The PDK used here is IHP SG13G2 with a modified .lib file: the timing, capacitance and power values were changed, while the .lef, .gds and wire RC files are unchanged. All results below are for the modified .lib, and differ from what the original PDK gives.

### config.mk
export PLATFORM = ihp-sg13g2
export DESIGN_NAME = dot_product_acc_flat
export DESIGN_NICKNAME = d
export VERILOG_FILES = /design/src/rtl/dot_product_acc_if.sv /design/src/rtl/dot_product_acc.sv /design/src/flat_wrapper.sv
export SDC_FILE = /design/constraint.sdc
export NUM_CORES = 1
export LEC_CHECK = 0
export ABC_AREA = 0
export BUFFER_PORTS_ARGS = -buffer_cell sg13g2_buf_4
export CORE_MARGIN = 35
export CORE_UTILIZATION = 55
export DETAILED_ROUTE_END_ITERATION = 10
export GPL_ROUTABILITY_DRIVEN = 0
export LIB_FILES = /design/modified/sg13g2_stdcell_typ_1p20V_25C.lib
export PLACE_DENSITY = 0.72
export SYNTH_ARGS = -nofsm -noshare
export SYNTH_HDL_FRONTEND = slang
export SYNTH_SLANG_ARGS = --single-unit
### constraint.sdc
create_clock -name clk_i -period 2.4 [get_ports clk_i]
set_input_delay 0.72 -clock clk_i [delete_from_list [all_inputs] [get_ports clk_i]]
set_output_delay 0.72 -clock clk_i [all_outputs]
set_load 0.05 [all_outputs]
### src/rtl/dot_product_acc_if.sv
// rtl/dot_product_acc_if.sv - beat-in / group-result-out handshake bundle for dot_product_acc
`timescale 1ns/1ps
interface dot_product_acc_if #(
  parameter int IN_SIZE_0  = 4,
  parameter int IN_SIZE_1  = 8,
  parameter int ARRAY_SIZE = 8,
  parameter int ACC_SIZE   = 32
);
  logic                                 in_valid_i;
  logic                                 in_ready_o;
  logic                                 in_last_i;
  logic                                 signed_0_i;
  logic                                 signed_1_i;
  logic [ARRAY_SIZE-1:0][IN_SIZE_0-1:0] in_0_i;
  logic [ARRAY_SIZE-1:0][IN_SIZE_1-1:0] in_1_i;
  logic                                 out_valid_o;
  logic                                 out_ready_i;
  logic [ACC_SIZE-1:0]                  out_o;
  logic                                 out_ovf_o;

  modport slave (
    input  in_valid_i, in_last_i, signed_0_i, signed_1_i, in_0_i, in_1_i, out_ready_i,
    output in_ready_o, out_valid_o, out_o, out_ovf_o
  );

  modport master (
    output in_valid_i, in_last_i, signed_0_i, signed_1_i, in_0_i, in_1_i, out_ready_i,
    input  in_ready_o, out_valid_o, out_o, out_ovf_o
  );
endinterface

### src/rtl/dot_product_acc.sv
// rtl/dot_product_acc.sv - pipelined signed/unsigned dot-product MAC with per-group accumulation
// Optional feature macro: ACC_SATURATE_EN (clamp the accumulator on overflow instead of wrapping).
`timescale 1ns/1ps
module dot_product_acc #(
  parameter int IN_SIZE_0  = 4,
  parameter int IN_SIZE_1  = 8,
  parameter int ARRAY_SIZE = 8,
  parameter int ACC_SIZE   = 32
) (
  input  logic              clk_i,
  input  logic              rst_i,
  dot_product_acc_if.slave  bus
);
  localparam int PROD_SIZE = IN_SIZE_0 + IN_SIZE_1 + 2;
  localparam int DOT_SIZE  = PROD_SIZE + $clog2(ARRAY_SIZE);

  logic stall, in_ready_c, accept;

  // S0: captured operands
  logic                                 v0_q, last0_q, sg0_q, sg1_q;
  logic [ARRAY_SIZE-1:0][IN_SIZE_0-1:0] a_q;
  logic [ARRAY_SIZE-1:0][IN_SIZE_1-1:0] b_q;
  // S1: lane products
  logic                                 v1_q, last1_q;
  logic [ARRAY_SIZE-1:0][PROD_SIZE-1:0] prod_c, prod1_q;
  // S2: exact lane sum
  logic                                 v2_q, last2_q;
  logic signed [DOT_SIZE-1:0]           dot_c, dot2_q;
  // S3: accumulator and result
  logic signed [ACC_SIZE-1:0]           acc_q, dot_ext, sum_c, acc_next;
  logic                                 ovf_q, ovf_c;
  logic [ACC_SIZE-1:0]                  out_q;
  logic                                 out_valid_q, out_ovf_q;

  assign stall      = out_valid_q && !bus.out_ready_i;
  assign in_ready_c = !stall && !rst_i;
  assign accept     = bus.in_valid_i && in_ready_c;

  for (genvar i = 0; i < ARRAY_SIZE; i++) begin : g_lane
    logic signed [PROD_SIZE-1:0] ea, eb;
    assign ea = PROD_SIZE'($signed({sg0_q & a_q[i][IN_SIZE_0-1], a_q[i]}));
    assign eb = PROD_SIZE'($signed({sg1_q & b_q[i][IN_SIZE_1-1], b_q[i]}));
    assign prod_c[i] = ea * eb;
  end

  always_comb begin
    dot_c = '0;
    for (int i = 0; i < ARRAY_SIZE; i++) begin
      dot_c = dot_c + DOT_SIZE'($signed(prod1_q[i]));
    end
  end

  // Signed overflow: operands agree in sign but the sum does not.
  assign dot_ext = ACC_SIZE'(dot2_q);
  assign sum_c   = acc_q + dot_ext;
  assign ovf_c   = (acc_q[ACC_SIZE-1] == dot_ext[ACC_SIZE-1]) &&
                   (sum_c[ACC_SIZE-1] != acc_q[ACC_SIZE-1]);

`ifdef ACC_SATURATE_EN
  assign acc_next = !ovf_c ? sum_c :
                    acc_q[ACC_SIZE-1] ? {1'b1, {(ACC_SIZE-1){1'b0}}}
                                      : {1'b0, {(ACC_SIZE-1){1'b1}}};
`else
  assign acc_next = sum_c;
`endif

  always_ff @(posedge clk_i) begin
    if (rst_i) begin
      v0_q <= 1'b0; last0_q <= 1'b0; sg0_q <= 1'b0; sg1_q <= 1'b0;
      a_q <= '0; b_q <= '0;
      v1_q <= 1'b0; last1_q <= 1'b0; prod1_q <= '0;
      v2_q <= 1'b0; last2_q <= 1'b0; dot2_q <= '0;
      acc_q <= '0; ovf_q <= 1'b0;
      out_q <= '0; out_valid_q <= 1'b0; out_ovf_q <= 1'b0;
    end else if (!stall) begin
      v0_q    <= accept;
      last0_q <= bus.in_last_i;
      sg0_q   <= bus.signed_0_i;
      sg1_q   <= bus.signed_1_i;
      a_q     <= bus.in_0_i;
      b_q     <= bus.in_1_i;

      v1_q    <= v0_q;
      last1_q <= v0_q & last0_q;
      prod1_q <= prod_c;

      v2_q    <= v1_q;
      last2_q <= last1_q;
      dot2_q  <= dot_c;

      // Not stalled means any held result is being consumed this cycle.
      out_valid_q <= v2_q && last2_q;
      if (v2_q) begin
        if (last2_q) begin
          out_q     <= acc_next;
          out_ovf_q <= ovf_q | ovf_c;
          acc_q     <= '0;
          ovf_q     <= 1'b0;
        end else begin
          acc_q <= acc_next;
          ovf_q <= ovf_q | ovf_c;
        end
      end
    end
  end

  assign bus.in_ready_o  = in_ready_c;
  assign bus.out_valid_o = out_valid_q;
  assign bus.out_o       = out_q;
  assign bus.out_ovf_o   = out_ovf_q;
endmodule

### src/flat_wrapper.sv
// flat-port wrapper written by rule: the top's interface ports become plain ports
module dot_product_acc_flat 
#(
  parameter int IN_SIZE_0  = 4,
  parameter int IN_SIZE_1  = 8,
  parameter int ARRAY_SIZE = 8,
  parameter int ACC_SIZE   = 32
)
  (clk_i, rst_i, bus_in_valid_i, bus_in_last_i, bus_signed_0_i, bus_signed_1_i, bus_in_0_i, bus_in_1_i, bus_out_ready_i, bus_in_ready_o, bus_out_valid_o, bus_out_o, bus_out_ovf_o);
  dot_product_acc_if #(.IN_SIZE_0(IN_SIZE_0), .IN_SIZE_1(IN_SIZE_1), .ARRAY_SIZE(ARRAY_SIZE), .ACC_SIZE(ACC_SIZE)) bus_i ();
  input  logic clk_i;
  input  logic rst_i;
  input wire logic [$bits(bus_i.in_valid_i)-1:0] bus_in_valid_i;
  input wire logic [$bits(bus_i.in_last_i)-1:0] bus_in_last_i;
  input wire logic [$bits(bus_i.signed_0_i)-1:0] bus_signed_0_i;
  input wire logic [$bits(bus_i.signed_1_i)-1:0] bus_signed_1_i;
  input wire logic [$bits(bus_i.in_0_i)-1:0] bus_in_0_i;
  input wire logic [$bits(bus_i.in_1_i)-1:0] bus_in_1_i;
  input wire logic [$bits(bus_i.out_ready_i)-1:0] bus_out_ready_i;
  output wire logic [$bits(bus_i.in_ready_o)-1:0] bus_in_ready_o;
  output wire logic [$bits(bus_i.out_valid_o)-1:0] bus_out_valid_o;
  output wire logic [$bits(bus_i.out_o)-1:0] bus_out_o;
  output wire logic [$bits(bus_i.out_ovf_o)-1:0] bus_out_ovf_o;
  assign bus_i.in_valid_i = bus_in_valid_i;
  assign bus_i.in_last_i = bus_in_last_i;
  assign bus_i.signed_0_i = bus_signed_0_i;
  assign bus_i.signed_1_i = bus_signed_1_i;
  assign bus_i.in_0_i = bus_in_0_i;
  assign bus_i.in_1_i = bus_in_1_i;
  assign bus_i.out_ready_i = bus_out_ready_i;
  assign bus_in_ready_o = bus_i.in_ready_o;
  assign bus_out_valid_o = bus_i.out_valid_o;
  assign bus_out_o = bus_i.out_o;
  assign bus_out_ovf_o = bus_i.out_ovf_o;
  dot_product_acc #(.IN_SIZE_0(IN_SIZE_0), .IN_SIZE_1(IN_SIZE_1), .ARRAY_SIZE(ARRAY_SIZE), .ACC_SIZE(ACC_SIZE)) u_core (.clk_i(clk_i), .rst_i(rst_i), .bus(bus_i));
endmodule
### ihp-sg13g2_excerpts/config.mk
# From ihp-sg13g2/config.mk (excerpt)
# The design's config.mk overrides what is set with ?=.
export DONT_USE_CELLS += \
sg13g2_lgcp_1 \
sg13g2_sighold \
sg13g2_slgcp_1 \
sg13g2_dfrbp_2
export MIN_ROUTING_LAYER    ?= Metal2
export MAX_ROUTING_LAYER    ?= Metal5
### ihp-sg13g2_excerpts/tech.lef
# From ihp-sg13g2/lef/sg13g2_tech.lef (excerpt)
LAYER Metal2
  TYPE ROUTING ;
  DIRECTION VERTICAL ;
  PITCH 0.48 ;
  WIDTH 0.20 ;
END Metal2
LAYER Metal3
  TYPE ROUTING ;
  DIRECTION HORIZONTAL ;
  PITCH 0.42 ;
  WIDTH 0.20 ;
END Metal3
LAYER Metal4
  TYPE ROUTING ;
  DIRECTION VERTICAL ;
  PITCH 0.48 ;
  WIDTH 0.20 ;
END Metal4
LAYER Metal5
  TYPE ROUTING ;
  DIRECTION HORIZONTAL ;
  PITCH 0.42 ;
  WIDTH 0.20 ;
END Metal5
# From ihp-sg13g2/lef/sg13g2_stdcell.lef (excerpt)
SITE CoreSite
  CLASS CORE ;
  SIZE 0.48 BY 3.78 ;
END CoreSite
### ihp-sg13g2_excerpts/setRC.tcl
# From ihp-sg13g2/setRC.tcl (excerpt)
# kohm/um and pF/um, for estimates until the routed wires are extracted.
set_layer_rc -layer Metal2 -resistance 2.53519E-03 -capacitance 1.69121E-04
set_layer_rc -layer Metal3 -resistance 1.54329E-03 -capacitance 1.82832E-04
set_layer_rc -layer Metal4 -resistance 6.31424E-04 -capacitance 1.66454E-04
set_layer_rc -layer Metal5 -resistance 6.84051E-04 -capacitance 8.57431E-05
set_wire_rc -signal -resistance 2.07259E-03 -capacitance 1.73072E-04
set_wire_rc -clock -resistance 2.48603E-03 -capacitance 1.44812E-04
### ihp-sg13g2_excerpts/modified/cells.lib
/* modified .lib (not the original values) */
/* An excerpt, not the whole library; the values are the modified ones that the flow read. Cells:
   for some kinds of gate, the type with the most instances after synthesis (run 1). It also covers
   part of the worst setup path after synthesis (run 1). Delay tables are given for some arcs of
   that path, cut to the rows and columns near its slews and loads. The other tables are samples,
   cut to their first index points. Other cells, attributes and tables are omitted. */
/* /design/modified/sg13g2_stdcell_typ_1p20V_25C.lib (modified) */
library (sg13g2_stdcell_typ_1p20V_25C) {
  delay_model : table_lookup;
  capacitive_load_unit (1,pf);
  leakage_power_unit : "1pW";
  time_unit : "1ns";
  voltage_unit : "1V";
  nom_voltage : 1.2;
  power_lut_template (POWER_7x7ds1) {
    variable_1 : input_transition_time;
    variable_2 : total_output_net_capacitance;
  }
  lu_table_template (TIMING_DELAY_7x7ds1) {
    variable_1 : input_net_transition;
    variable_2 : total_output_net_capacitance;
  }
  power_lut_template (passive_POWER_7x1ds1) {
    variable_1 : input_transition_time;
  }
  cell (sg13g2_a21oi_1) {
    area : 9.072;
    cell_leakage_power : 98.4502;
    pin (Y) {
      direction : "output";
      function : "!((A1*A2)+B1)";
      max_capacitance : 0.3;
      timing () {
        related_pin : "A2";
        timing_sense : negative_unate;
        timing_type : combinational;
        cell_rise (TIMING_DELAY_7x7ds1) {
          index_1 ("0.0186, 0.0966");
          index_2 ("0.001, 0.0234");
          values ( \
            "0.0313189, 0.106277", \
            "0.047381, 0.125193" \
          );
        }
      }
    }
    pin (A1) {
      direction : "input";
      capacitance : 0.00210974;
    }
    pin (A2) {
      direction : "input";
      capacitance : 0.00213464;
    }
    pin (B1) {
      direction : "input";
      capacitance : 0.0020148;
    }
  }
  cell (sg13g2_and2_1) {
    area : 9.072;
    cell_leakage_power : 132.106;
    pin (X) {
      direction : "output";
      function : "(A*B)";
      max_capacitance : 0.3;
    }
    pin (A) {
      direction : "input";
      capacitance : 0.00175437;
    }
    pin (B) {
      direction : "input";
      capacitance : 0.00174992;
    }
  }
  cell (sg13g2_and4_1) {
    area : 14.5152;
    pin (X) {
      direction : "output";
      function : "(A*B*C*D)";
      max_capacitance : 0.3;
      timing () {
        related_pin : "A";
        timing_sense : positive_unate;
        timing_type : combinational;
        cell_fall (TIMING_DELAY_7x7ds1) {
          index_1 ("0.0186, 0.0966, 0.174");
          index_2 ("0.001, 0.0234, 0.039");
          values ( \
            "0.0311372, 0.0590617, 0.0761318", \
            "0.048649, 0.0772098, 0.0943559", \
            "0.0597898, 0.0892741, 0.106526" \
          );
        }
      }
    }
    pin (A) {
      direction : "input";
      capacitance : 0.00163514;
    }
    pin (B) {
      direction : "input";
      capacitance : 0.0017221;
    }
    pin (C) {
      direction : "input";
      capacitance : 0.00171892;
    }
    pin (D) {
      direction : "input";
      capacitance : 0.00172441;
    }
  }
  cell (sg13g2_buf_1) {
    area : 7.2576;
    cell_leakage_power : 57.3648;
    pin (X) {
      direction : "output";
      function : "A";
      max_capacitance : 0.3;
    }
    pin (A) {
      direction : "input";
      capacitance : 0.00208232;
    }
  }
  cell (sg13g2_buf_8) {
    area : 23.5872;
    pin (X) {
      direction : "output";
      function : "A";
      max_capacitance : 2.4;
      timing () {
        related_pin : "A";
        timing_sense : positive_unate;
        timing_type : combinational;
        cell_rise (TIMING_DELAY_7x7ds1) {
          index_1 ("0.0186, 0.0966");
          index_2 ("0.001, 0.1872");
          values ( \
            "0.0413441, 0.0952461", \
            "0.0693221, 0.124094" \
          );
        }
      }
    }
    pin (A) {
      direction : "input";
      capacitance : 0.00788052;
    }
  }
  cell (sg13g2_dfrbpq_1) {
    area : 48.9888;
    cell_leakage_power : 408.413;
    pin (Q) {
      direction : "output";
      function : "IQ";
      max_capacitance : 0.3;
      timing () {
        related_pin : "CLK";
        timing_sense : non_unate;
        timing_type : rising_edge;
        cell_rise (TIMING_DELAY_7x7ds1) {
          index_1 ("0.0186, 0.0966");
          index_2 ("0.001, 0.0234");
          values ( \
            "0.137555, 0.194969", \
            "0.170617, 0.228538" \
          );
        }
      }
    }
    pin (CLK) {
      direction : "input";
      capacitance : 0.00254811;
      internal_power () {
        rise_power (passive_POWER_7x1ds1) {
          index_1 ("0.0186, 0.0966");
          values ( \
            "0.00740136, 0.00714254" \
          );
        }
      }
    }
    pin (D) {
      direction : "input";
      capacitance : 0.00130605;
    }
    pin (RESET_B) {
      direction : "input";
      capacitance : 0.00467973;
    }
    ff (IQ,IQN) {
      clear : "RESET_B'";
      clocked_on : "CLK";
      next_state : "D";
    }
  }
  cell (sg13g2_inv_1) {
    area : 5.4432;
    cell_leakage_power : 38.432;
    pin (Y) {
      direction : "output";
      function : "!(A)";
      max_capacitance : 0.3;
      timing () {
        related_pin : "A";
        timing_sense : negative_unate;
        timing_type : combinational;
        cell_rise (TIMING_DELAY_7x7ds1) {
          index_1 ("0.0186, 0.0966");
          index_2 ("0.001, 0.0234, 0.039");
          values ( \
            "0.0183026, 0.0755582, 0.114042", \
            "0.0354517, 0.113367, 0.153384" \
          );
        }
      }
    }
    pin (A) {
      direction : "input";
      capacitance : 0.00255203;
    }
  }
  cell (sg13g2_mux2_1) {
    area : 18.144;
    cell_leakage_power : 162.584;
    pin (X) {
      direction : "output";
      function : "(!S*A0)+(S*A1)";
      max_capacitance : 0.3;
      timing () {
        related_pin : "A0";
        timing_sense : positive_unate;
        timing_type : combinational;
        cell_rise (TIMING_DELAY_7x7ds1) {
          index_1 ("0.0186, 0.0966");
          index_2 ("0.001, 0.0234, 0.039");
          values ( \
            "0.0637652, 0.120764, 0.156591", \
            "0.0924288, 0.149696, 0.185601" \
          );
        }
      }
    }
    pin (A0) {
      direction : "input";
      capacitance : 0.00222444;
    }
    pin (A1) {
      direction : "input";
      capacitance : 0.00230769;
    }
    pin (S) {
      direction : "input";
      capacitance : 0.00404025;
    }
  }
  cell (sg13g2_nand2_1) {
    area : 7.2576;
    cell_leakage_power : 65.8089;
    pin (Y) {
      direction : "output";
      function : "!(A*B)";
      max_capacitance : 0.3;
      internal_power () {
        related_pin : "B";
        rise_power (POWER_7x7ds1) {
          index_1 ("0.0186, 0.0966");
          index_2 ("0.001, 0.0234");
          values ( \
            "0.00140025, 0.00150616", \
            "0.00129074, 0.00140844" \
          );
        }
      }
    }
    pin (A) {
      direction : "input";
      capacitance : 0.00222217;
    }
    pin (B) {
      direction : "input";
      capacitance : 0.00229315;
    }
  }
  cell (sg13g2_nand4_1) {
    area : 10.8864;
    pin (Y) {
      direction : "output";
      function : "!(A*B*C*D)";
      max_capacitance : 0.3;
      timing () {
        related_pin : "D";
        timing_sense : negative_unate;
        timing_type : combinational;
        cell_fall (TIMING_DELAY_7x7ds1) {
          index_1 ("0.0186, 0.0966");
          index_2 ("0.001, 0.0234");
          values ( \
            "0.053092, 0.16697", \
            "0.0696282, 0.18559" \
          );
        }
      }
    }
    pin (A) {
      direction : "input";
      capacitance : 0.00221069;
    }
    pin (B) {
      direction : "input";
      capacitance : 0.00231796;
    }
    pin (C) {
      direction : "input";
      capacitance : 0.00233238;
    }
    pin (D) {
      direction : "input";
      capacitance : 0.00230949;
    }
  }
  cell (sg13g2_nor2_1) {
    area : 7.2576;
    cell_leakage_power : 38.974;
    pin (Y) {
      direction : "output";
      function : "!(A+B)";
      max_capacitance : 0.3;
    }
    pin (A) {
      direction : "input";
      capacitance : 0.00246295;
    }
    pin (B) {
      direction : "input";
      capacitance : 0.00236444;
    }
  }
  cell (sg13g2_nor4_2) {
    area : 21.7728;
    pin (Y) {
      direction : "output";
      function : "!(A+B+C+D)";
      max_capacitance : 0.6;
      timing () {
        related_pin : "B";
        timing_sense : negative_unate;
        timing_type : combinational;
        cell_rise (TIMING_DELAY_7x7ds1) {
          index_1 ("0.0186, 0.0966");
          index_2 ("0.001, 0.0468");
          values ( \
            "0.0776735, 0.278283", \
            "0.0961936, 0.297773" \
          );
        }
      }
    }
    pin (A) {
      direction : "input";
      capacitance : 0.00466469;
    }
    pin (B) {
      direction : "input";
      capacitance : 0.0046309;
    }
    pin (C) {
      direction : "input";
      capacitance : 0.00459437;
    }
    pin (D) {
      direction : "input";
      capacitance : 0.00448252;
    }
  }
  cell (sg13g2_o21ai_1) {
    area : 9.072;
    cell_leakage_power : 110.177;
    pin (Y) {
      direction : "output";
      function : "!((A1+A2)*B1)";
      max_capacitance : 0.3;
      timing () {
        related_pin : "A1";
        timing_sense : negative_unate;
        timing_type : combinational;
        cell_rise (TIMING_DELAY_7x7ds1) {
          index_1 ("0.0186, 0.0966, 0.174");
          index_2 ("0.001, 0.0234, 0.039");
          values ( \
            "0.0487943, 0.163248, 0.241618", \
            "0.0696043, 0.186903, 0.265481", \
            "0.0831353, 0.207148, 0.286013" \
          );
        }
      }
    }
    pin (A1) {
      direction : "input";
      capacitance : 0.00252866;
    }
    pin (A2) {
      direction : "input";
      capacitance : 0.00250545;
    }
    pin (B1) {
      direction : "input";
      capacitance : 0.00240722;
    }
  }
  cell (sg13g2_or2_1) {
    area : 9.072;
    cell_leakage_power : 75.8307;
    pin (X) {
      direction : "output";
      function : "(A+B)";
      max_capacitance : 0.3;
    }
    pin (A) {
      direction : "input";
      capacitance : 0.00162938;
    }
    pin (B) {
      direction : "input";
      capacitance : 0.0015161;
    }
  }
  cell (sg13g2_or3_1) {
    area : 12.7008;
    pin (X) {
      direction : "output";
      function : "(A+B+C)";
      max_capacitance : 0.3;
      timing () {
        related_pin : "B";
        timing_sense : positive_unate;
        timing_type : combinational;
        cell_rise (TIMING_DELAY_7x7ds1) {
          index_1 ("0.0186, 0.0966, 0.174");
          index_2 ("0.001, 0.0234");
          values ( \
            "0.0532686, 0.110642", \
            "0.0867267, 0.144636", \
            "0.108812, 0.167822" \
          );
        }
      }
    }
    pin (A) {
      direction : "input";
      capacitance : 0.00171219;
    }
    pin (B) {
      direction : "input";
      capacitance : 0.00166824;
    }
    pin (C) {
      direction : "input";
      capacitance : 0.00158603;
    }
  }
  cell (sg13g2_tiehi) {
    area : 7.2576;
    cell_leakage_power : 47.6142;
    pin (L_HI) {
      direction : "output";
      function : "1";
    }
  }
  cell (sg13g2_xnor2_1) {
    area : 14.5152;
    cell_leakage_power : 142.18;
    pin (Y) {
      direction : "output";
      function : "!(A^B)";
      max_capacitance : 0.3;
      timing () {
        related_pin : "A";
        timing_sense : non_unate;
        timing_type : combinational;
        cell_rise (TIMING_DELAY_7x7ds1) {
          index_1 ("0.0186, 0.0966");
          index_2 ("0.001, 0.0234");
          values ( \
            "0.0478686, 0.164045", \
            "0.0721053, 0.192353" \
          );
        }
      }
      internal_power () {
        related_pin : "B";
        rise_power (POWER_7x7ds1) {
          index_1 ("0.0186, 0.0966");
          index_2 ("0.001, 0.0234, 0.039");
          values ( \
            "0.00660237, 0.00657493, 0.00642514", \
            "0.0063225, 0.00645335, 0.00642155" \
          );
        }
      }
    }
    pin (A) {
      direction : "input";
      capacitance : 0.00421634;
    }
    pin (B) {
      direction : "input";
      capacitance : 0.00381623;
    }
  }
}
Results with the modified .lib:
* Word-level counts from Yosys, hierarchy flattened
Cells that the tools add are included.
Word-level totals: output and inout port bits 35, RAM bits 0, ROM bits 0, memories 0, flip-flop bits (word level) 300, logic and storage cells 87, bits in latches 0, input bits 103
Operators by class: shift operators 0, multipliers 8, reductions and logical operators 10, equality and inequality tests 2, div/mod/pow operators 0, $lt $le $gt $ge 0, add/subtract/negate cells 8, bitwise logic cells 19, multiplexer cells 2
Operators with widths (count):
- multiplier 5 x 9 -> 14 bit | 8
- adder 17 x 14 -> 17 bit | 5
- adder 32 x 17 -> 32 bit | 1
- 2-to-1 mux 32 bit | 1
- AND 1 bit | 17
- adder 15 x 14 -> 16 bit | 1
- adder 14 x 14 -> 15 bit | 1
- logical AND 1 bit | 5
- zero test 1 bit | 3
- AND reduction 3 bit | 1
- AND reduction 2 bit | 1
- == test 1 bit | 1
- 2-to-1 mux 1 bit | 1
- inequality test 1 bit | 1
- inverter 1 bit | 1
- OR 1 bit | 1

* Depth between registers and ports, before layout
Gate-level depths: netlist (run 1).
word-level depth 7, depth in mapped cells 30, mapped depth without buffers 19

* Worst setup path before layout (run 1)
Ideal clock, no wire load.
path kind reg-to-reg, start register u_core.prod1_q[15] in the netlist's numbering, end register u_core.dot2_q[14], required time 2.291 ns, arrival 2.104 ns, setup slack 0.187 ns, setup time 0.109 ns, clock period less this slack 2.213 ns, path buffers 8, cell stages (with the launch flop) 28, cells stage by stage dfrbpq_1 > buf_8 > xnor2_1 > xnor2_1 > buf_2 > a22oi_1 > buf_4 > or4_1 > buf_8 > and4_1 > or4_1 > a21oi_1 > buf_2 > a21oi_1 > or3_1 > buf_2 > xnor2_1 > xnor2_1 > xnor2_1 > buf_2 > a21oi_1 > or2_1 > buf_2 > nor3_2 > nor4_2 > or3_1 > and4_1 > nand4_1
Between the ends: word-level cells in the longest chain between the ends 7
Ends and longest elaborated chain:
- from (decl) | RTL line dot_product_acc.sv:25 | logic [ARRAY_SIZE-1:0][PROD_SIZE-1:0] prod_c, prod1_q;
- from (signal assigned) | RTL line dot_product_acc.sv:85 | prod1_q <= prod_c;
- adder 14 x 14 -> 15 bit | RTL line dot_product_acc.sv:49 | dot_c = dot_c + DOT_SIZE'($signed(prod1_q[i]));
- adder 15 x 14 -> 16 bit | RTL line dot_product_acc.sv:49
- adder 17 x 14 -> 17 bit (5 in series) | RTL line dot_product_acc.sv:49
- to (signal assigned) | RTL line dot_product_acc.sv:89 | dot2_q <= dot_c;
- to (decl) | RTL line dot_product_acc.sv:28 | logic signed [DOT_SIZE-1:0] dot_c, dot2_q;
No other way between the ends. A chain may end at the register's enable or synchronous reset.

* Worst setup path in the final report (run 1)
start register u_core.prod1_q[17] in the netlist's numbering, end register u_core.dot2_q[14]
Same word-level chain as after synthesis.

* The excerpt's cells in the synthesized netlist (run 1)
Cells by type:
- nand2_1 | count 878, area of all instances 6372.2 sq um
- buf_1 | count 695, area of all instances 5044.0 sq um
- xnor2_1 | count 504, area of all instances 7315.7 sq um
- nor2_1 | count 471, area of all instances 3418.3 sq um
- a21oi_1 | count 466, area of all instances 4227.6 sq um
- o21ai_1 | count 348, area of all instances 3157.1 sq um
- dfrbpq_1 | count 292, area of all instances 14304.7 sq um
- inv_1 | count 129, area of all instances 702.2 sq um
- and2_1 | count 121, area of all instances 1097.7 sq um
- or2_1 | count 62, area of all instances 562.5 sq um
- nand4_1 | count 49, area of all instances 533.4 sq um
- mux2_1 | count 26, area of all instances 471.7 sq um
- or3_1 | count 25, area of all instances 317.5 sq um
- and4_1 | count 17, area of all instances 246.8 sq um
- buf_8 | count 6, area of all instances 141.5 sq um
- nor4_2 | count 5, area of all instances 108.9 sq um
- tiehi | count 1, area of all instances 7.3 sq um
- types not in the excerpt (17) | count 1072, area of all instances 11906.4 sq um
- total | count 5167, area of all instances 59935.4 sq um

* Slew, load and delay along the worst setup path after synthesis (run 1)
Ideal clock, no wire load.
Start of the path: path kind reg-to-reg, launch clock arrival 0.0000 ns
Arcs:
- dfrbpq_1 | arc CLK->Q, edges rise->rise, input transition 0.0000 ns, fanout 1, output load 0.0080 pF, arc delay 0.1476 ns
- buf_8 | arc A->X, edges rise->rise, input transition 0.0388 ns, fanout 4, output load 0.0115 pF, arc delay 0.0516 ns
- xnor2_1 | arc A->Y, edges rise->rise, input transition 0.0151 ns, fanout 2, output load 0.0077 pF, arc delay 0.0817 ns
- xnor2_1 | arc B->Y, edges rise->rise, input transition 0.0820 ns, fanout 1, output load 0.0024 pF, arc delay 0.0868 ns
- buf_2 | arc A->X, edges rise->rise, input transition 0.0538 ns, fanout 6, output load 0.0154 pF, arc delay 0.0704 ns
- a22oi_1 | arc A1->Y, edges rise->fall, input transition 0.0327 ns, fanout 1, output load 0.0033 pF, arc delay 0.0342 ns
- buf_4 | arc A->X, edges fall->fall, input transition 0.0304 ns, fanout 8, output load 0.0173 pF, arc delay 0.0588 ns
- or4_1 | arc B->X, edges fall->fall, input transition 0.0212 ns, fanout 1, output load 0.0078 pF, arc delay 0.1792 ns
- buf_8 | arc A->X, edges fall->fall, input transition 0.0492 ns, fanout 10, output load 0.0217 pF, arc delay 0.0629 ns
- and4_1 | arc A->X, edges fall->fall, input transition 0.0183 ns, fanout 1, output load 0.0016 pF, arc delay 0.0318 ns
- or4_1 | arc B->X, edges fall->fall, input transition 0.0101 ns, fanout 2, output load 0.0040 pF, arc delay 0.1636 ns
- a21oi_1 | arc A2->Y, edges fall->rise, input transition 0.0390 ns, fanout 1, output load 0.0024 pF, arc delay 0.0404 ns
- (+4 left out)
- xnor2_1 | arc A->Y, edges fall->fall, input transition 0.0176 ns, fanout 3, output load 0.0087 pF, arc delay 0.0917 ns
- xnor2_1 | arc A->Y, edges fall->fall, input transition 0.0630 ns, fanout 1, output load 0.0038 pF, arc delay 0.0911 ns
- xnor2_1 | arc B->Y, edges fall->fall, input transition 0.0434 ns, fanout 1, output load 0.0024 pF, arc delay 0.0772 ns
- buf_2 | arc A->X, edges fall->fall, input transition 0.0323 ns, fanout 5, output load 0.0124 pF, arc delay 0.0613 ns
- a21oi_1 | arc A2->Y, edges fall->rise, input transition 0.0242 ns, fanout 2, output load 0.0040 pF, arc delay 0.0424 ns
- or2_1 | arc B->X, edges rise->rise, input transition 0.0351 ns, fanout 1, output load 0.0024 pF, arc delay 0.0548 ns
- buf_2 | arc A->X, edges rise->rise, input transition 0.0187 ns, fanout 3, output load 0.0097 pF, arc delay 0.0514 ns
- nor3_2 | arc B->Y, edges rise->fall, input transition 0.0236 ns, fanout 1, output load 0.0046 pF, arc delay 0.0234 ns
- nor4_2 | arc B->Y, edges fall->rise, input transition 0.0176 ns, fanout 5, output load 0.0133 pF, arc delay 0.1313 ns
- or3_1 | arc B->X, edges rise->rise, input transition 0.1255 ns, fanout 1, output load 0.0018 pF, arc delay 0.0969 ns
- and4_1 | arc B->X, edges rise->rise, input transition 0.0196 ns, fanout 1, output load 0.0024 pF, arc delay 0.0653 ns
- nand4_1 | arc D->Y, edges rise->fall, input transition 0.0179 ns, fanout 1, output load 0.0013 pF, arc delay 0.0545 ns
End of the path: arrival 2.1040 ns, required time 2.2914 ns, setup slack 0.1874 ns

Results with the modified .lib:
==> impl_results.md, run 1 <==
* Outcome: completed
* CP endpoint kind: register
* Synth top area cells: dfrbpq_1 24%, xnor2_1 12%, nand2_1 11%
* Clock root buffer: buf_16
* Yosys Warn Count at 1
* Core Area at 107000 µm²
* Reg2Reg Setup Slack at 0.11 ns
* Type of the worst setup path: register to register
* Iter 0 DRT Violations at 1475
* Non-filler instance count after layout at 5290
* I/O pin count at 138
* Hold EP: u_core.last0_q
* Synth area leader: dfrbpq_1
* First-pass GRT wire length at 186 mm
* Max_cap viols at 0
* Max-fanout violation count at 0
* Final Core Density at 59.2%
* Pleak at 2370 nW
* Area grow syn2layout at 5.92%
* Simple-gate area share of the yosys netlist at 30.6%
* Hold Crit Class: register to register
* 1st-pass router iterations at 6
* Cell row count at 86
* Gr usage total at 9.25%
* Fin. max-slew vios at 0
* Hold buffers post-CTS at 0
* Worst R2R Start: u_core.prod1_q[17]
* Post-layout net count at 5391
* Cell depth of the worst flop-to-flop path at 19
* Power per Cell Area at 181 nW/µm²
* Total DRC errors in the routed layout at 0
* Synthesized area at 59900 µm²
* Post-route ant nets at 0
* Count leader, synth: nand2_1
* CP Max Fanout at 7
* Initial core utilization at 55.9%
* Total number of vias at 31310
* Yosys top cell area share at 23.9%
* Largest net degree at the start of global routing at 9
* Critical path arrival at 2.38 ns
* Post-Synthesis Cells at 5167
* H-Tree Depth at 3
* Post-synthesis sequential area ratio at 23.9%
* Period minus WS final at 2.29 ns
* DP Cell Count at 5203
* Dpl ws at 0.0365 ns
* WL/cell at 22.2 µm
* Die Footprint at 160000 µm²
* WHS at 0.221 ns
* Longest Clk Path Bufs at 3
* Reg clk slew, reported paths at 0.02 ns
* Worst-Margin Slew at 0.461 ns
* Compound-Gate Fraction of Synth Area at 17.2%
* Yosys reg bits at 292
* Area of the multi-input gates at 39200 µm²
* Post-synthesis mux area share at 0.787%
* TritonCTS clock tree: built
* Worst IR Drop VDD at 7.07 mV
* CTS sink cnt at 292
* Startpoint types: register
* Final wirelength at 117 mm
* Setup-failing EPs final at 0
* Hold Path Depth at 2
* Most used DFF post-synth: dfrbpq_1
* Share of layout cells above drive strength 1 at 4.25%
* # diodes at 0
* CTS Buf Count at 46
* Vias/cell at 5.92
* Main combinational cell family by area after synthesis: simple AND/OR/NAND/NOR gates
* Critical path required time at 2.49 ns
* Fmax achieved at 437 MHz
* Final Hold Viols at 0
* Worst setup slack after layout at 0.110 ns
* Clock Skew at 0.00800 ns
* Post-synthesis xor/xnor area fraction at 16.8%
* Port buffer count at 137
* Reg2Reg Capture Point: u_core.dot2_q[14]
* Die Height at 400 µm
* DP Wirelength at 95.7 mm
* Period utilisation layout at 95.4%
* Syn Area/Cell at 11.6 µm²
* Clock Latency Late Sink at 0.20 ns
* Distinct cells, synth at 34
* Die width at 400 µm
* Initial antenna violation count at 0
* Relative slew margins at 81.6%
* HP Start: u_core.last0_q
* Top post-synthesis cells by count: 878 x nand2_1, 695 x buf_1, 504 x xnor2_1, 471 x nor2_1, 466 x a21oi_1
* Sequential cell area at 14300 µm²
* Fillers at 6173
* # Taps at 0
* Overflow after GRT at 0
* Vias in the first global route at 30418
[sequential cells by signal, summed over array words and instances (netlist names)]
name,cells
u_core.acc_q,32
u_core.last2_q,1
u_core.last1_q,1
u_core.prod1_q,104
u_core.v0_q,1
u_core.v2_q,1
u_core.sg1_q,1
u_core.v1_q,1
u_core.b_q,64
u_core.dot2_q,17
u_core.last0_q,1
u_core.sg0_q,1
u_core.ovf_q,1
u_core.a_q,32
u_core.bus.out_ovf_o,1
u_core.bus.out_o,32
u_core.bus.out_valid_o,1
[per-stage QoR]
stage / cell area (µm²) / power [mW] / TNS [ns]
2_1_floorplan: 62100 / 7.52 / 0
3_3_place_gp: 60900 / 8.11 / 0
3_5_place_dp: 60900 / 8.20 / 0
4_1_cts: 63200 / 11.4 / 0
5_1_grt: 63500 / 12.2 / -0.0738
6_report: 63500 / 11.5 / 0
[worst max-delay path by stage]
stage                             from  depth (start not counted)           endpoint  slack [ns]
floorplan           u_core.prod1_q[15]                         27  u_core.dot2_q[14]        0.19
global placement    u_core.prod1_q[18]                         19  u_core.dot2_q[14]        0.10
detailed placement  u_core.prod1_q[18]                         20  u_core.dot2_q[14]        0.04
CTS                 u_core.prod1_q[18]                         20  u_core.dot2_q[14]        0.04
global route        u_core.prod1_q[17]                         21  u_core.dot2_q[14]       -0.04
finish              u_core.prod1_q[17]                         19  u_core.dot2_q[14]        0.11
[layout by cell type, fill, tap and decap left out, types with 62 or more instances in the layout]
cell type and instances:
nand2_1 877, xnor2_1 504, nor2_1 470, a21oi_1 465
buf_1 378, o21ai_1 348, tiehi 292, dfrbpq_1 290
xor2_1 188, nor3_1 177, nand3_1 158, buf_4 139
inv_1 129, nand2b_1 122, and2_1 121, a21o_1 90
a22oi_1 88, nor2b_1 65, or2_1 62
[area by class of cell]
type                    instances  area share (%)
inverters                     129            1.11
tie cells                     292            3.34
multi-input cells            3994            61.8
repair buffers                533            7.75
flip-flops and latches        292            22.5
clock buffers                  49            3.50
clock inverters                 1          0.0171
[worst max-delay path, cell delays in order (launching register included)]
cell	delay, ns
dfrbpq_1	0.18
xnor2_1	0.11
xnor2_1	0.14
nor2_2	0.06
or4_1	0.25
a221oi_1	0.15
xnor2_1	0.12
xor2_1	0.12
xnor2_1	0.10
xnor2_1	0.12
a22oi_1	0.04
and4_1	0.04
o21ai_1	0.09
nand3_1	0.08
a221oi_1	0.13
nor3_1	0.06
nor4_2	0.16
or3_1	0.10
and4_1	0.07
nand4_1	0.06
[report_power, final]
group          internal (mW)  switching [mW]
clock                   1.70            1.50
sequential              4.72           0.278
combinational           1.31            1.99
total                   7.73            3.76
[layer usage]
layer | GRT usage, % | wire length (µm) | vias to the layer above
Metal2 | 21.7 | 59700 | 13845
Metal3 | 15.7 | 54200 | 612
Metal4 | 0.153 | 3450 | 0
Metal5 | 0 | 0 | -
Metal1 | - | - | 16853
[logic make-up after synthesis]
logic type	count (synthesis)
and+or+nand+nor	2227
AOI/OAI and AO/OA	1049
DFF	292
xor gates and xnor gates	692
other	1
muxes	26
buffers and inverters	880
[what timing repair did]
| action | 4_1_cts | 5_1_grt |
|---|---|---|
| endpoints found under the hold margin | 0 | 0 |
| setup buffers | 0 | 37 |
| gates resized for setup | 0 | 7 |
| setup endpoints to repair | 0 | 6 |
Power figures use the tool's default switching activity.
==> run 2: changes to the inputs <==
--- a/config.mk
+++ b/config.mk
@@ -7,11 +7,12 @@
 export LEC_CHECK = 0
 export ABC_AREA = 0
 export BUFFER_PORTS_ARGS = -buffer_cell sg13g2_buf_4
-export CORE_MARGIN = 35
+export CORE_MARGIN = 20
 export CORE_UTILIZATION = 55
 export DETAILED_ROUTE_END_ITERATION = 10
 export GPL_ROUTABILITY_DRIVEN = 0
 export LIB_FILES = /design/modified/sg13g2_stdcell_typ_1p20V_25C.lib
+export MAX_ROUTING_LAYER = Metal4
 export PLACE_DENSITY = 0.72
 export SYNTH_ARGS = -nofsm -noshare
 export SYNTH_HDL_FRONTEND = slang
Results with the modified .lib:
==> impl_results.md, run 2 (synthesis results as in run 1) <==
* Outcome: completed
* Largest net degree at the start of global routing at 9 (unchanged)
* Die Height at 370 µm (-7.5%)
* WL Metal2 at 59.1 mm (-1.0%)
* Commonest cells after routing, fill and taps aside: 875 x nand2_1, 504 x xnor2_1, 468 x nor2_1
* Die Footprint at 137000 µm² (-14%)
* Max reg flops at 104 (unchanged)
* Fmax achieved at 431 MHz (-1.2%)
* 1st-pass router iterations at 5 (-1)
* I/O pin count at 138 (unchanged)
* Dpl ws at 0.0492 ns (+0.0127 ns)
* Post-route ant nets at 0 (unchanged)
* Post-layout net count at 5405 (+0.26%)
* Biggest regs: u_core.prod1_q (104), u_core.b_q (64)
* Pleak at 2350 nW (-0.70%)
* CP Max Fanout at 6 (-1)
* WL Metal3 at 52.4 mm (-3.2%)
* Final wirelength at 115 mm (-1.9%)
* Port buffer count at 137 (unchanged)
* Clock Latency Late Sink at 0.20 ns (about the same)
* Cell depth of the worst flop-to-flop path at 24 (+5)
* Cell row count at 86 (unchanged)
* Iter 0 DRT Violations at 1550 (+5.1%)
* Hold buffers post-CTS at 0 (unchanged)
* Worst R2R Start: u_core.prod1_q[34]
* Share of layout cells above drive strength 1 at 4.49% (+0.23 points)
* # diodes at 0 (unchanged)
* Gr usage total at 14.7% (+5.5 points)
* Die width at 370 µm (-7.5%)
* Startpoint types: register
* Fin. max-slew vios at 0 (unchanged)
* Final Power at 11.5 mW (+0.27%)
* Relative slew margins at 86.6% (+5.0 points)
* Max_cap viols at 0 (unchanged)
* Worst-Margin Slew at 0.335 ns (-0.126 ns)
* Area grow syn2layout at 6.18%
* Metal4 wire len at 3.61 mm (+4.8%)
* CTS sink cnt at 292 (unchanged)
* RSZ-0062 raised after global routing: true
* Period minus WS final at 2.32 ns (+0.0277 ns)
* Worst setup slack after layout at 0.0823 ns (-0.0277 ns)
* CP endpoint kind: register
* Fillers at 6198 (+0.40%)
* Worst setup startpoint: u_core.prod1_q[34]
* H-Tree Depth at 3 (unchanged)
* Setup-failing EPs final at 0 (unchanged)
* DP Wirelength at 93.1 mm (-2.8%)
* Vias in the first global route at 30499 (+0.27%)
* Longest Clk Path Bufs at 3 (unchanged)
* Critical path arrival at 2.41 ns (+0.03 ns)
* Clock root buffer: buf_16
* Reg clk slew, reported paths at 0.02 ns (about the same)
* Overflow after GRT at 0 (unchanged)
* Reg2Reg Setup Slack at 0.08 ns (-0.03 ns)
* Worst IR Drop VDD at 7.37 mV (+4.2%)
* Clock Skew at 0.00764 ns (-0.000359 ns)
* Initial core utilization at 55.9% (unchanged)
* Period utilisation layout at 96.6% (+1.2 points)
* # Taps at 0 (unchanged)
* Top Layer Used: Metal4
* Total DRC errors in the routed layout at 0 (unchanged)
* WL/cell at 21.7 µm (-2.1%)
* End point of the critical path: u_core.dot2_q[15]
* Vias/cell at 5.91 (-0.14%)
* Total number of vias at 31349 (+0.12%)
* Core Area at 107000 µm² (unchanged)
* Final Hold Viols at 0 (unchanged)
* Max-fanout violation count at 0 (unchanged)
* Power per Cell Area at 181 nW/µm² (about the same)
* TritonCTS clock tree: built
* Commonest non-fill, non-tap cell in the layout: nand2_1
* WHS at 0.220 ns (-0.000160 ns)
* Reg2Reg Capture Point: u_core.dot2_q[15]
* First-pass GRT wire length at 183 mm (-1.6%)
* Type of the worst setup path: register to register
* Biggest register: u_core.prod1_q
* Final Core Density at 59.4% (+0.14 points)
* Critical path required time at 2.49 ns (about the same)
* Hold Crit Class: register to register
* CTS Buf Count at 46 (unchanged)
* Initial antenna violation count at 0 (unchanged)
run 2: what timing repair did:
item | CTS | global route
endpoints found under the setup margin | 0 | 6
setup buffers | 0 | 55
gates resized for setup | 0 | 22
run 2: metrics by stage:
stage	std cells	area (µm²)	TNS, ns
floorplan	5458	62100	0
global placement	5199	60900	0
detailed placement	5199	60900	0
CTS	5249	63100	0
global route	5304	63600	-0.200
finish	5304	63600	0
run 2: how the worst min path moves through the flow:
stage                        start        endpoint  slack [ns]  cells past startpoint
finish              u_core.last0_q  u_core.last0_q        0.22                      2
global route           u_core.v1_q     u_core.v2_q        0.23                      2
CTS                 u_core.b_q[42]  u_core.b_q[42]        0.22                      2
detailed placement     u_core.v1_q     u_core.v2_q        0.22                      2
global placement    u_core.b_q[42]  u_core.b_q[42]        0.21                      2
floorplan           u_core.last1_q  u_core.last1_q        0.21                      2
run 2: area by class of cell:
class | instances | area (µm²) | area share, %
clock inverters | 1 | 10.9 | 0.0171
flip-flops and latches | 292 | 14300 | 22.5
repair buffers | 547 | 5020 | 7.89
multi-input cells | 3994 | 39200 | 61.7
tie cells | 292 | 2120 | 3.33
clock buffers | 49 | 2220 | 3.49
inverters | 129 | 702 | 1.10
run 2: critical path, cell delays in order, from the launching register on:
cell,delay [ns]
dfrbpq_1,0.19
xor2_1,0.16
xnor2_1,0.11
buf_2,0.08
xnor2_1,0.15
xnor2_1,0.18
buf_1,0.09
and4_1,0.07
a221oi_1,0.03
buf_1,0.06
buf_1,0.04
nand4_1,0.03
nand3b_1,0.07
nor4_2,0.12
xnor2_1,0.13
inv_1,0.05
a21oi_1,0.05
a21oi_1,0.05
a221oi_1,0.15
nor3_2,0.04
nor4_2,0.12
buf_2,0.09
nor3_2,0.02
o21ai_1,0.08
nand3_1,0.04
run 2: where the power goes:
part           switching (mW)  internal [mW]  total [mW]
sequential              0.278           4.72        5.00
combinational            2.00           1.33        3.33
clock                    1.49           1.70        3.19
total                    3.77           7.75        11.5
run 2: layer usage:
metal | up-vias | GRT usage [%]
Metal1 | 16898 | -
Metal2 | 13827 | 25.4
Metal3 | 624 | 17.7
Metal4 | 0 | 0.166
Metal5 | - | -
==> run 3: changes to the inputs <==
--- a/config.mk
+++ b/config.mk
@@ -14,6 +14,7 @@
 export LIB_FILES = /design/modified/sg13g2_stdcell_typ_1p20V_25C.lib
 export MAX_ROUTING_LAYER = Metal4
 export PLACE_DENSITY = 0.72
+export REMOVE_ABC_BUFFERS = 1
 export SYNTH_ARGS = -nofsm -noshare
 export SYNTH_HDL_FRONTEND = slang
 export SYNTH_SLANG_ARGS = --single-unit
Results with the modified .lib:
==> impl_results.md, run 3 (synthesis results as in run 1) <==
* Final Power at 11.5 mW (-0.16%)
* RSZ-0062 raised after global routing: true
* TritonCTS clock tree: built
* Final wirelength at 111 mm (-3.2%)
* Final Hold Viols at 0 (unchanged)
* WL/cell at 21.0 µm (-3.1%)
* Overflow after GRT at 0 (unchanged)
* Critical path required time at 2.49 ns (about the same)
* Hold Path Depth at 2 (unchanged)
* CP endpoint kind: register
* Die Height at 370 µm (unchanged)
* Worst R2R Start: u_core.prod1_q[16]
* Cell row count at 86 (unchanged)
* Final Core Density at 59.4% (about the same)
* Cell chain of the critical path: xnor2_1 -> xnor2_1 -> a22oi_1 -> or4_1 -> buf_2 -> a221oi_1 -> nor4_2 -> buf_1 -> o21ai_1 -> a21oi_2 -> or3_1 -> xnor2_1 -> xnor2_1 -> xnor2_1 -> buf_1 -> a221oi_1 -> buf_2 -> nor3_2 -> nor4_2 -> buf_2 -> nor3_2 -> o21ai_1 -> nand3_1
* CP Max Fanout at 5 (-1)
* Fmax achieved at 432 MHz (+0.11%)
* Max reg flops at 104 (unchanged)
* # Taps at 0 (unchanged)
* Type of the worst setup path: register to register
* First-pass GRT wire length at 181 mm (-1.2%)
* # diodes at 0 (unchanged)
* Biggest register: u_core.prod1_q
* Initial core utilization at 55.9% (unchanged)
* Core Area at 107000 µm² (unchanged)
* Vias/cell at 5.88 (-0.47%)
* Reg clk slew, reported paths at 0.02 ns (about the same)
* TNS Setup at 0 ns (unchanged)
* Worst-Margin Slew at 0.390 ns (+0.0553 ns)
* Largest net degree at the start of global routing at 9 (unchanged)
* Area grow syn2layout at 6.25% (about the same)
* I/O pin count at 138 (unchanged)
* Commonest cells after routing, fill and taps aside: 878 x nand2_1, 504 x xnor2_1, 469 x nor2_1
* Period minus WS final at 2.32 ns (-0.00245 ns)
* Relative slew margins at 84.4% (-2.2 points)
* H-Tree Depth at 3 (unchanged)
* Max incr delay on CP at 0.23 ns (+0.04 ns)
* Hold EP: u_core.a_q[13]
* CTS Buf Count at 46 (unchanged)
* Post-route ant nets at 0 (unchanged)
* Outcome: completed
* Max_cap viols at 0 (unchanged)
* Total DRC errors in the routed layout at 0 (unchanged)
* Longest Clk Path Bufs at 3 (unchanged)
* Post-layout net count at 5399 (-0.11%)
* Share of layout cells above drive strength 1 at 4.66% (+0.17 points)
* 1st-pass router iterations at 5 (unchanged)
* Iter 0 DRT Violations at 1498 (-3.4%)
* Startpoint types: register
* Pleak at 2360 nW (+0.49%)
* Hold Crit Class: register to register
* CTS sink cnt at 292 (unchanged)
* Most frequent cell on the critical path: xnor2_1
* Biggest regs: u_core.prod1_q (104), u_core.b_q (64)
* DP Wirelength at 89.7 mm (-3.6%)
* Worst IR Drop VDD at 9.42 mV (+28%)
* Reg2Reg Setup Slack at 0.08 ns (about the same)
* Fin. max-slew vios at 0 (unchanged)
* Post-DP Area at 61000 µm² (+0.13%)
* Fillers at 6177 (-0.34%)
* Period utilisation layout at 96.5% (-0.10 points)
* Power per Cell Area at 181 nW/µm² (-0.23%)
* Commonest non-fill, non-tap cell in the layout: nand2_1
* Setup-failing EPs final at 0 (unchanged)
* Final Instance Area at 63700 µm² (about the same)
* Initial antenna violation count at 0 (unchanged)
* Vias in the first global route at 30349 (-0.49%)
* Die width at 370 µm (unchanged)
* CP max-delay cell: or4_1
* Port buffer count at 137 (unchanged)
* Gr usage total at 14.3% (-0.35 points)
* Clock root buffer: buf_16
* Cell depth of the worst flop-to-flop path at 23 (-4.2%)
* Critical path arrival at 2.41 ns (about the same)
* HP Start: u_core.a_q[13]
* Reg2Reg Capture Point: u_core.dot2_q[16]
* Clock Skew at 0.00765 ns (+0.0000119 ns)
* Max-fanout violation count at 0 (unchanged)
* Total number of vias at 31165 (-0.59%)
* Clock Latency Late Sink at 0.19 ns (about the same)
* Die Footprint at 137000 µm² (unchanged)
* Hold buffers post-CTS at 0 (unchanged)
-- run 3: repair_timing --
| item | in CTS | in global routing |
|---|---|---|
| setup buffers | 0 | 52 |
| endpoints found under the setup margin | 0 | 7 |
| gates resized for setup | 0 | 16 |
-- run 3: report_power, final --
group,total [mW],internal [mW],switching [mW]
logic,3.33,1.32,2.01
clock network,3.19,1.70,1.49
registers,4.99,4.72,0.268
total,11.5,7.74,3.77
-- run 3: how the worst max path moves through the flow --
stage,depth (start not counted),slack (ns),endpoint,start
after floorplan,3,-0.91,u_core.dot2_q[4],bus_out_ready_i
after global placement,19,0.12,u_core.dot2_q[14],u_core.prod1_q[18]
after detailed placement,21,0.03,u_core.dot2_q[14],u_core.prod1_q[18]
after CTS,21,0.03,u_core.dot2_q[14],u_core.prod1_q[32]
after global routing,24,-0.11,u_core.dot2_q[14],u_core.prod1_q[18]
final,23,0.08,u_core.dot2_q[16],u_core.prod1_q[16]
-- run 3: worst max-delay path: cells and delay by family, from the launching register on --
| family | cells | cell delay (ns) |
|---|---|---|
| and+or+nand+nor | 7 | 0.62 |
| DFF | 1 | 0.17 |
| xor gates and xnor gates | 5 | 0.58 |
| buffers and inverters | 5 | 0.39 |
| AOI/OAI and AO/OA | 6 | 0.44 |
-- run 3: cell type report --
cell class | count | area (µm²) | area share (%)
sequential | 292 | 14300 | 22.5
tie | 292 | 2120 | 3.33
multi-input combinational | 3994 | 39200 | 61.6
clock buffer | 49 | 2220 | 3.49
timing repair buffer | 541 | 5090 | 7.99
inverter | 129 | 702 | 1.10
clock inverter | 1 | 10.9 | 0.0171
-- run 3: per-layer routing --
layer	GRT usage (%)	vias up	wire [µm]
Metal1	-	16864	-
Metal5	-	-	0
Metal3	16.7	580	48700
Metal4	0.0891	0	3110
Metal2	25.7	13721	59600
-- run 3: per-stage QoR --
| step | setup WS [ns] | hold slack, ns | cells |
|---|---|---|---|
| finish | 0.0848 | 0.217 | 5298 |
| global route | -0.111 | 0.231 | 5298 |
| CTS | 0.0298 | 0.219 | 5246 |
| detailed placement | 0.0273 | 0.215 | 5196 |
| global placement | 0.116 | 0.212 | 5196 |
| floorplan | -0.906 | 0.204 | 4707 |
